[src/rtl/phase_sequencer.sv]
// Round-robin phase sequencer: one-hot enable per phase, advance on that phase's done, optional watchdog (PHASE_TIMEOUT_EN).
// Latency: 1 cycle start and handoff; ena low freezes all state (no backpressure otherwise).
module phase_sequencer #(
  parameter int NUM_PHASES = 3,
  parameter int PH_W       = (NUM_PHASES > 1) ? $clog2(NUM_PHASES) : 1,
  parameter int FRAME_W    = 8,
  parameter int TIMEOUT_W  = 16
) (
  input  logic                  clk,
  input  logic                  rst_n,
  input  logic                  ena,
  input  logic                  run_i,
  input  logic                  mode_i,
  input  logic [NUM_PHASES-1:0] done_i,
  input  logic [TIMEOUT_W-1:0]  timeout_lim_i,
  output logic [NUM_PHASES-1:0] en_o,
  output logic [PH_W-1:0]       phase_o,
  output logic                  busy_o,
  output logic                  frame_done_o,
  output logic [FRAME_W-1:0]    frame_cnt_o,
  output logic                  timeout_o,
  output logic [PH_W-1:0]       timeout_phase_o
);

  typedef enum logic {
    S_IDLE = 1'b0,
    S_RUN  = 1'b1
  } state_t;

  state_t               state_q, state_d;
  logic [PH_W-1:0]      phase_q, phase_d;
  logic                 mode_q, mode_d;
  logic [FRAME_W-1:0]   frame_cnt_q, frame_cnt_d;
  logic                 frame_done_q, frame_done_d;

  logic                 done_act;
  logic                 expire;
  logic                 complete;
  logic                 last_phase;
  logic [NUM_PHASES-1:0] one_hot;

  // Only the active phase's done bit is ever looked at.
  assign done_act   = done_i[phase_q];
  assign last_phase = (phase_q == PH_W'(NUM_PHASES - 1));
  assign complete   = (state_q == S_RUN) && (done_act || expire);
  assign one_hot    = {{(NUM_PHASES-1){1'b0}}, 1'b1} << phase_q;

  always_ff @(posedge clk or negedge rst_n) begin
    if (!rst_n) begin
      state_q      <= S_IDLE;
      phase_q      <= '0;
      mode_q       <= 1'b0;
      frame_cnt_q  <= '0;
      frame_done_q <= 1'b0;
    end else begin
      state_q      <= state_d;
      phase_q      <= phase_d;
      mode_q       <= mode_d;
      frame_cnt_q  <= frame_cnt_d;
      frame_done_q <= frame_done_d;
    end
  end

  always_comb begin
    state_d      = state_q;
    phase_d      = phase_q;
    mode_d       = mode_q;
    frame_cnt_d  = frame_cnt_q;
    frame_done_d = frame_done_q;
    if (ena) begin
      frame_done_d = 1'b0;
      case (state_q)
        S_IDLE: begin
          if (run_i) begin
            state_d = S_RUN;
            mode_d  = mode_i;
            phase_d = '0;
          end
        end
        S_RUN: begin
          if (complete) begin
            if (!last_phase) begin
              phase_d = phase_q + PH_W'(1);
            end else begin
              phase_d      = '0;
              frame_cnt_d  = frame_cnt_q + FRAME_W'(1);
              frame_done_d = 1'b1;
              // Free-running continues only if run_i is still asserted at frame wrap.
              if (!(mode_q && run_i)) begin
                state_d = S_IDLE;
              end
            end
          end
        end
        default: begin
          state_d = S_IDLE;
          phase_d = '0;
        end
      endcase
    end
  end

`ifdef PHASE_TIMEOUT_EN
  logic [TIMEOUT_W-1:0] wd_cnt_q, wd_cnt_d;
  logic                 timeout_q, timeout_d;
  logic [PH_W-1:0]      tphase_q, tphase_d;

  // Done in the expiry cycle takes precedence, so expiry requires done low.
  assign expire = (timeout_lim_i != '0) &&
                  (wd_cnt_q == timeout_lim_i - TIMEOUT_W'(1)) && !done_act;

  always_ff @(posedge clk or negedge rst_n) begin
    if (!rst_n) begin
      wd_cnt_q  <= '0;
      timeout_q <= 1'b0;
      tphase_q  <= '0;
    end else begin
      wd_cnt_q  <= wd_cnt_d;
      timeout_q <= timeout_d;
      tphase_q  <= tphase_d;
    end
  end

  always_comb begin
    wd_cnt_d  = wd_cnt_q;
    timeout_d = timeout_q;
    tphase_d  = tphase_q;
    if (ena) begin
      if (state_q == S_IDLE) begin
        if (run_i) begin
          wd_cnt_d  = '0;
          timeout_d = 1'b0;
          tphase_d  = '0;
        end
      end else begin
        if (complete) begin
          wd_cnt_d = '0;
        end else if (wd_cnt_q != {TIMEOUT_W{1'b1}}) begin
          wd_cnt_d = wd_cnt_q + TIMEOUT_W'(1);
        end
        if (expire) begin
          timeout_d = 1'b1;
          tphase_d  = phase_q;
        end
      end
    end
  end

  assign timeout_o       = timeout_q;
  assign timeout_phase_o = tphase_q;
`else
  logic unused_lim;

  assign unused_lim      = ^timeout_lim_i;
  assign expire          = 1'b0;
  assign timeout_o       = 1'b0;
  assign timeout_phase_o = '0;
`endif

  assign en_o         = (state_q == S_RUN) ? one_hot : '0;
  assign phase_o      = phase_q;
  assign busy_o       = (state_q == S_RUN);
  assign frame_done_o = frame_done_q;
  assign frame_cnt_o  = frame_cnt_q;

endmodule

[config.mk]
export PLATFORM = asap7
export DESIGN_NAME = phase_sequencer
export DESIGN_NICKNAME = d
export VERILOG_FILES = /design/src/rtl/phase_sequencer.sv
export SDC_FILE = /design/constraint.sdc
export NUM_CORES = 1
export LEC_CHECK = 0
export ABC_AREA = 1
export ABC_CLOCK_PERIOD_IN_PS = 200
export BUFFER_PORTS_ARGS = -buffer_cell BUFx2_ASAP7_75t_R
export CORE_UTILIZATION = 50
export CORNER = BC
export CTS_BUF_LIST = BUFx4_ASAP7_75t_R
export DETAILED_ROUTE_END_ITERATION = 7
export PLACE_DENSITY = 0.87
export SLEW_MARGIN = 10
export SYNTH_ARGS = -nofsm -noshare
export SYNTH_HDL_FRONTEND = slang
export SYNTH_SLANG_ARGS = --single-unit
[constraint.sdc]
# times in ps, capacitances in fF
create_clock -name clk -period 200 [get_ports clk]
set_input_delay 40 -clock clk [delete_from_list [all_inputs] [get_ports clk]]
set_output_delay 40 -clock clk [all_outputs]
set_load 0.5 [all_outputs]
==> results of run 1 <==
==> Yosys cell counts, drive strengths merged <==
cell,count
INV,19
DFFASRHQN,13
NOR2,13
NAND2,8
AND2,6
AND3,6
AOI21,6
BUF,5
OAI21,5
NAND3,3
AO21,2
XOR2,2
AND4,1
AO22,1
OA21,1
TIEHI,1
TIELO,1
==> area by class of cell <==
type | instances | share of cell area [%]
multi-input combinational | 54 | 36.8
sequential | 13 | 31.2
timing repair buffer | 26 | 12.4
tap | 36 | 6.65
inverter | 19 | 6.19
tie | 16 | 4.44
clock buffer | 3 | 1.94
clock inverter | 1 | 0.370
==> logic make-up after synthesis <==
kind of cell | Yosys count | share of synthesized area [%]
other cells | 2 | 0.714
flops | 13 | 40.2
compound gates | 15 | 13.8
xor+xnor | 2 | 2.74
simple gates | 37 | 30.8
buf+inv | 24 | 11.7
==> what timing repair did <==
item	in CTS	in global routing
hold endpoints to repair	0	0
setup buffers	1	0
endpoints found under the setup margin	1	0
==> metal layers <==
| layer | up-vias | track usage, % | part of all wire (%) |
|---|---|---|---|
| M7 | - | 0 | 0 |
| M6 | 0 | 0 | 0 |
| M5 | 0 | 3.39 | 6.7 |
| M4 | 16 | 1.96 | 8.2 |
| M3 | 46 | 11.7 | 48 |
| M2 | 461 | 11.4 | 37 |
| M1 | 340 | - | - |
==> report_power, final <==
group	total (mW)	switching, mW	internal (mW)
clock network	0.0715	0.0341	0.0375
registers	0.198	0.0440	0.154
logic	0.314	0.158	0.157
total	0.584	0.236	0.348
==> state kept, by name, summed over array words and instances, names as in the netlist <==
signal / cells
phase_o: 2
frame_done_o: 1
frame_cnt_o: 8
mode_q: 1
busy_o: 1
==> how the worst max path moves through the flow <==
stage	startpoint	end	cells past startpoint
detailed placement	phase_o[1]	frame_cnt_o[2]	6
global route	busy_o	en_o[1]	4
CTS	phase_o[1]	en_o[0]	3
global placement	phase_o[1]	frame_cnt_o[2]	6
finish	phase_o[1]	en_o[0]	3
floorplan	busy_o	frame_cnt_o[2]	6
==> impl_results.md, run 1 <==
* Total power at 0.584 mW
* ANT cells at 0
* Drt pass-1 iters at 2
* Static Leak at 8.36 nW
* Syn Inst Count at 93
* IO buf count at 22
* Worst Path Required at 160 ps
* Area Growth Syn to Fin at 28.8%
* Gr usage total at 5.79%
* Vias per inst at 5.14
* Non-Filler Instances at 168
* Synth top area cells: DFFASRHQNx1 (40%), NOR2x1 (7.1%), AOI21x1 (5.7%), INVx1 (5.7%), NAND2x1 (5.0%)
* Worst slew pin tran at 46.5 ps
* Power per cell area at 37000 mW/mm^2
* Largest stage delay, worst path at 59 ps
* Hold-fix buffers, CTS at 0
* Final hold vios at 0
* Synth unique cells at 26
* Beginning of the worst register-to-register path: phase_o[1]
* R2r setup slk at 29 ps
* Crit path DAT at 150 ps
* Fillers at 132
* Cell Area, Synth at 12.2 sq um
* DR vias at 863
* Die Ht at 6.95 um
* Row count at 18
* CTS tree: built
* Slowest CP cell: DFFASRHQNx1
* Final ANT Viol Nets at 0
* Critical path class: flip-flop to primary output
* # Max-Cap Violations at 0
* #FFs+latches synth at 13
* Total area of sequential cells at 4.93 sq um
* Period utilisation layout at 95.0%
* Core Area at 23.9 sq um
* Io pins at 42
* Worst min path class: input port to async pin
* Reg2Reg Depth at 6
* Crit path max fanout at 5
* Global route overflow at 0
* Rel. slew slack at 85.5%
* Final Skew at 1.89 ps
* Area occupied by multi-input gates at 5.80 sq um
* Share of cells above drive strength 1 at 34.8%
* Setup TNS at 0 ps
* Clock tree root buffer cell: BUFx4
* WL M2 at 76 um
* Post-route cell area at 15.8 sq um
* Util after Layout at 66.1%
* Final setup viols at 0
* Status: finished clean
* M3 wire length at 100 um
* Routability cong. at 0.497
* Avg Cell Area, Syn at 0.132 sq um
* Post-route DRC at 0
* Final slew viol count at 0
* Leading area contributor after synthesis: DFFASRHQNx1
* Vias in the first global route at 896
* Dpl ws at 31.6 ps
* Fmax at 5.26 GHz
* Commonest non-fill, non-tap cells in the layout: BUFx2 (22), INVx1 (16), DFFASRHQNx1 (13), TIEHIx1 (13), NOR2x1 (10)
* CP bufs+invs at 2
* Crit path capture type: primary output
* TritonCTS buffer count at 3
* Die area at 48.3 sq um
* Cts repair resizes at 0
* Final nets at 157
* WL/cell at 1.24 um
* Max IR drop VDD at 13.4 mV
* Initial Utilization at 51.3%
* Synth top area share at 40.2%
* Cell Chain, Critical Path: BUFx3 > AND3x1 > BUFx2
* Ys Warns at 1
* DP Area at 15.3 sq um
* Post-DP HPWL at 175 um
* M4 Wirelength at 17 um
* Clk slew on worst S/H paths at 14 ps
* Unrepaired setup endpoints after global routing: no
* Worst setup SP type: flip-flop
* Detailed router's first-iteration violation count at 5
* Worst skew pair latency at 37 ps
* CP delay by family, top: flip-flops
* Final Critical Period at 190 ps
* Maximum clock insertion buffer count at 2
* H-tree Lvls at 1
* DP Cell Count at 163
* Final wirelength at 208 um
* PnR worst setup slack at 9.95 ps
* Reg2reg end: frame_cnt_o[2]
* Largest net degree at the start of global routing at 14
* First-pass GRT wire length at 365 um
* Seq/Total Area, Yosys at 40.2%
* CTS sink cnt at 13
* Die X-Extent at 6.95 um
* Min Hold Slack at 4.94 ps
* Most common cell after layout, fill and taps aside: BUFx2
Power figures use the tool's default switching activity.
==> run 2: changes to the inputs <==
CTS_BUF_LIST = BUFx8_ASAP7_75t_R   (was BUFx4_ASAP7_75t_R)
==> run 2 against run 1 <==
Against the previous run:
- critical path depth unchanged
- wire length unchanged
- largest cell class unchanged
- die area unchanged
- combinational power about the same
- critical path type unchanged
- via count decreased by 1.4%
- highest routed layer unchanged
- sequential share of layout area decreased by 0.43 points
- sequential cell count unchanged
- non-clock buffer count unchanged
- cell area increased by 1.4%
==> impl_results.md, run 2 (synthesis results as in run 1) <==
* Drt pass-1 iters at 2
* Vias per inst at 5.07
* # Max-Cap Violations at 0
* Io pins at 42
* Rel. slew slack at 85.5%
* Crit path DAT at 145 ps
* Post-route cell area at 16.0 sq um
* Worst skew pair latency at 33 ps
* Share of cells above drive strength 1 at 34.8%
* CTS tree: built
* Unrepaired setup endpoints after global routing: no
* Die area at 48.3 sq um
* IO buf count at 22
* Dpl ws at 31.6 ps
* Largest net degree at the start of global routing at 14
* Cts repair resizes at 0
* Worst Path Required at 160 ps
* TritonCTS buffer count at 3
* Power per cell area at 38700 mW/mm^2
* Die Ht at 6.95 um
* Hold-fix buffers, CTS at 0
* Status: finished clean
* Crit path capture type: primary output
* Routability cong. at 0.497
* Setup TNS at 0 ps
* Total area of sequential cells at 4.93 sq um
* Most common cell after layout, fill and taps aside: BUFx2
* Global route overflow at 0
* Core Area at 23.9 sq um
* Row count at 18
* CTS sink cnt at 13
* PnR worst setup slack at 14.8 ps
* Maximum clock insertion buffer count at 2
* DR vias at 851
* Final Critical Period at 185 ps
* H-tree Lvls at 1
* Worst setup SP type: flip-flop
* Worst min path class: input port to async pin
* Max IR drop VDD at 16.6 mV
* Final nets at 157
* Detailed router's first-iteration violation count at 2
* Vias in the first global route at 902
* Initial Utilization at 51.3%
* Area Growth Syn to Fin at 30.6%
* Clk slew on worst S/H paths at 10 ps
* Commonest non-fill, non-tap cells in the layout: BUFx2 (22), INVx1 (16), DFFASRHQNx1 (13), TIEHIx1 (13), NOR2x1 (10)
* Max reg flops at 8
* Clock tree root buffer cell: BUFx8
* Die X-Extent at 6.95 um
* M3 wire length at 99 um
* Final hold vios at 0
* DP Area at 15.3 sq um
* Final wirelength at 208 um
* ANT cells at 0
* Final ANT Viol Nets at 0
* Critical path class: flip-flop to primary output
* WL M2 at 74 um
* Post-route DRC at 0
* Final setup viols at 0
* Post-DP HPWL at 175 um
* Final Skew at 1.53 ps
* Fillers at 130
* First-pass GRT wire length at 371 um
* Fmax at 5.40 GHz
* Static Leak at 8.59 nW
* Final slew viol count at 0
* Period utilisation layout at 92.6%
* Gr usage total at 5.91%
* M4 Wirelength at 21 um
* Crit path max fanout at 5
* Worst slew pin tran at 46.5 ps
* Area occupied by multi-input gates at 5.80 sq um
* WL/cell at 1.24 um
[run 2: cell count changes in the layout (fill, tap and decap cells not counted)]
cell,before,now
BUFx8,0,3
BUFx4,3,0
[run 2: final cells by class]
class	instances	share of cell area (%)
tie	16	4.38
clock buffer	3	3.28
tap	36	6.56
multi-input combinational	54	36.3
sequential	13	30.8
clock inverter	1	0.365
inverter	19	6.11
timing repair buffer	26	12.2
[run 2: layer usage]
| layer | global-route usage (%) | part of all wire, % |
|---|---|---|
| M6 | 0 | 0 |
| M2 | 11.5 | 36 |
| M4 | 2.81 | 10 |
| M5 | 2.96 | 5.8 |
| M3 | 11.8 | 48 |
| M7 | 0 | 0 |
[run 2: path summary, 6_finish.rpt]
check	start	to	slack, ps	cells after the start
worst max-delay path	phase_o[1]	en_o[0]	15	3
worst min-delay path	rst_n	frame_cnt_o[0]	9	1
worst max register to register	phase_o[1]	frame_cnt_o[2]	29	6
worst min register to register	frame_cnt_o[6]	frame_cnt_o[6]	40	1
max in group asynchronous	rst_n	phase_o[1]	181	1
min in group clk	mode_i	mode_q	20	2
[run 2: through the flow]
step                total power [mW]  utilization, %  std cells  hold slack (ps)
floorplan                      0.432               -        107             23.1
global placement               0.506            64.2        163             38.9
detailed placement             0.513            64.2        163             39.6
CTS                            0.624            67.0        168             10.4
global route                   0.643            67.0        168             11.0
finish                         0.619            67.0        168             9.21
[run 2: what timing repair did]
action	CTS	global route
setup buffers	1	0
hold endpoints to repair	0	0
setup endpoints to repair	1	0
[run 2: report_power, final]
group          switching, mW  leakage (nW)  internal [mW]
sequential            0.0438          1.55          0.155
combinational          0.158          6.55          0.157
clock                 0.0364         0.489         0.0694
total                  0.238          8.59          0.381
[run 2: critical path, cell delays in order (launching register included)]
cell,delay [ps]
DFFASRHQNx1,58
BUFx3,24
AND3x1,18
BUFx2,13
==> run 3: changes to the inputs <==
HOLD_SLACK_MARGIN = 15.0   (was unset)
PLACE_DENSITY = 0.86   (was 0.87)
SLEW_MARGIN = 25   (was 10)
==> run 3 against run 2 <==
Against the previous run:
- clock power about the same
- core utilization increased by 0.31 points
- combinational power about the same
- critical path depth unchanged
- cell area increased by 0.46%
- fmax decreased by 0.93%
- setup slack got worse by 1.7 ps
- highest routed layer unchanged
- global-route usage decreased by 0.38 points
- clock skew about the same
- register-to-register slack about the same
- worst hold slack improved by 11 ps
==> impl_results.md, run 3 (synthesis results as in run 1) <==
* Die area at 48.3 sq um
* Beginning of the worst register-to-register path: phase_o[1]
* CTS sink cnt at 13
* Row count at 18
* Commonest non-fill, non-tap cells in the layout: BUFx2 (23), INVx1 (16), DFFASRHQNx1 (13), TIEHIx1 (13), NOR2x1 (10)
* Worst Path Required at 160 ps
* M4 Wirelength at 17 um
* First-pass GRT wire length at 353 um
* TritonCTS buffer count at 3
* Routability cong. at 0.488
* Crit path capture type: primary output
* Die Ht at 6.95 um
* Final ANT Viol Nets at 0
* Initial Utilization at 51.3%
* Crit path DAT at 147 ps
* Gr usage total at 5.53%
* Rel. slew slack at 85.7%
* Slowest CP cell: DFFASRHQNx1
* IO buf count at 22
* ANT cells at 0
* Worst skew pair latency at 33 ps
* Static Leak at 8.63 nW
* Clock tree root buffer cell: BUFx8
* Io pins at 42
* Fmax at 5.35 GHz
* DP Area at 15.2 sq um
* DR vias at 843
* CTS tree: built
* Final Skew at 1.55 ps
* Max IR drop VDD at 13.5 mV
* Detailed router's first-iteration violation count at 5
* Area Growth Syn to Fin at 31.2%
* Maximum clock insertion buffer count at 2
* Largest stage delay, worst path at 57 ps
* Core Area at 23.9 sq um
* Clk slew on worst S/H paths at 10 ps
* Fillers at 144
* Post-route cell area at 16.1 sq um
* M3 wire length at 100 um
* Most common cell after layout, fill and taps aside: BUFx2
* Final slew viol count at 0
* Post-DP HPWL at 169 um
* Worst min path class: input port to flip-flop
* Crit path capture: en_o[1]
* Power per cell area at 38500 mW/mm^2
* Post-route DRC at 0
* Critical path class: flip-flop to primary output
* Period utilisation layout at 93.5%
* WL/cell at 1.22 um
* Setup TNS at 0 ps
* Vias per inst at 4.99
* Worst setup SP type: flip-flop
* Reg2Reg Depth at 6
* DR top layer: M5
* WL M2 at 79 um
* Final setup viols at 0
* H-tree Lvls at 1
* Vias in the first global route at 837
* Final nets at 158
* Worst slew pin tran at 45.7 ps
* Setup crit start: phase_o[1]
* R2r setup slk at 31 ps
* Status: finished clean
* Hold Crit Depth at 2
* Cell Chain, Critical Path: BUFx3 > AND3x1 > BUFx2
* Final hold vios at 0
* # Max-Cap Violations at 0
* Max reg flops at 8
* Worst Hold Launch: mode_i
* Die X-Extent at 6.95 um
* Share of cells above drive strength 1 at 35.3%
* Unrepaired setup endpoints after global routing: no
* Largest net degree at the start of global routing at 14
* Global route overflow at 0
* Final wirelength at 206 um
* Final Critical Period at 187 ps
* Reg2reg end: frame_cnt_o[2]
* Drt pass-1 iters at 2
* Crit path max fanout at 5
## run 3: cell types whose count changed in the layout (fill, tap and decap cells not counted), sizes merged
cell  delta
BUF      +1
## run 3: area by class of cell
type | instances | area [sq um] | share of cell area [%]
multi-input cells | 54 | 5.80 | 36.1
inverters | 19 | 0.977 | 6.08
clock inverters | 1 | 0.0583 | 0.363
flip-flops and latches | 13 | 4.93 | 30.7
tie cells | 16 | 0.700 | 4.36
repair buffers | 27 | 2.03 | 12.6
clock buffers | 3 | 0.525 | 3.27
well taps | 36 | 1.05 | 6.53
## run 3: layer usage
| layer | track usage, % | vias up |
|---|---|---|
| M7 | 0 | - |
| M6 | 0 | 0 |
| M5 | 2.00 | 0 |
| M4 | 2.21 | 14 |
| M3 | 11.1 | 43 |
| M2 | 11.8 | 445 |
| M1 | - | 341 |
## run 3: how the worst min path moves through the flow
stage,endpoint,slack [ps]
after CTS,mode_q,20
after global placement,frame_cnt_o[6],39
after floorplan,busy_o,23
after detailed placement,frame_cnt_o[6],40
after global routing,mode_q,20
final,mode_q,20
## run 3: what timing repair did
action	in CTS	in global routing
endpoints found under the setup margin	1	0
hold buffers	1	0
setup buffers	2	0
gates resized for setup	0	0
endpoints found under the hold margin	13	0
## run 3: power by group
part,leakage (nW),switching (mW),internal (mW)
sequential,1.55,0.0440,0.155
clock,0.489,0.0363,0.0694
combinational,6.59,0.158,0.157
## run 3: worst max-delay path: cells and delay by family, from the launching register on
| kind | cells | cell delay [ps] |
|---|---|---|
| flops | 1 | 57 |
| simple gates | 1 | 19 |
| buf+inv | 2 | 37 |
## run 3: stage by stage
step           power, mW  instances  utilization [%]  setup WS [ps]  hold WS (ps)
2_1_floorplan      0.432        107                -           39.1          23.1
3_3_place_gp       0.501        162             63.8           25.3          38.9
3_5_place_dp       0.507        162             63.8           23.8          39.5
4_1_cts            0.622        169             67.3           13.9          20.2
5_1_grt            0.641        169             67.3           9.68          20.2
6_report           0.619        169             67.3           13.1          19.9
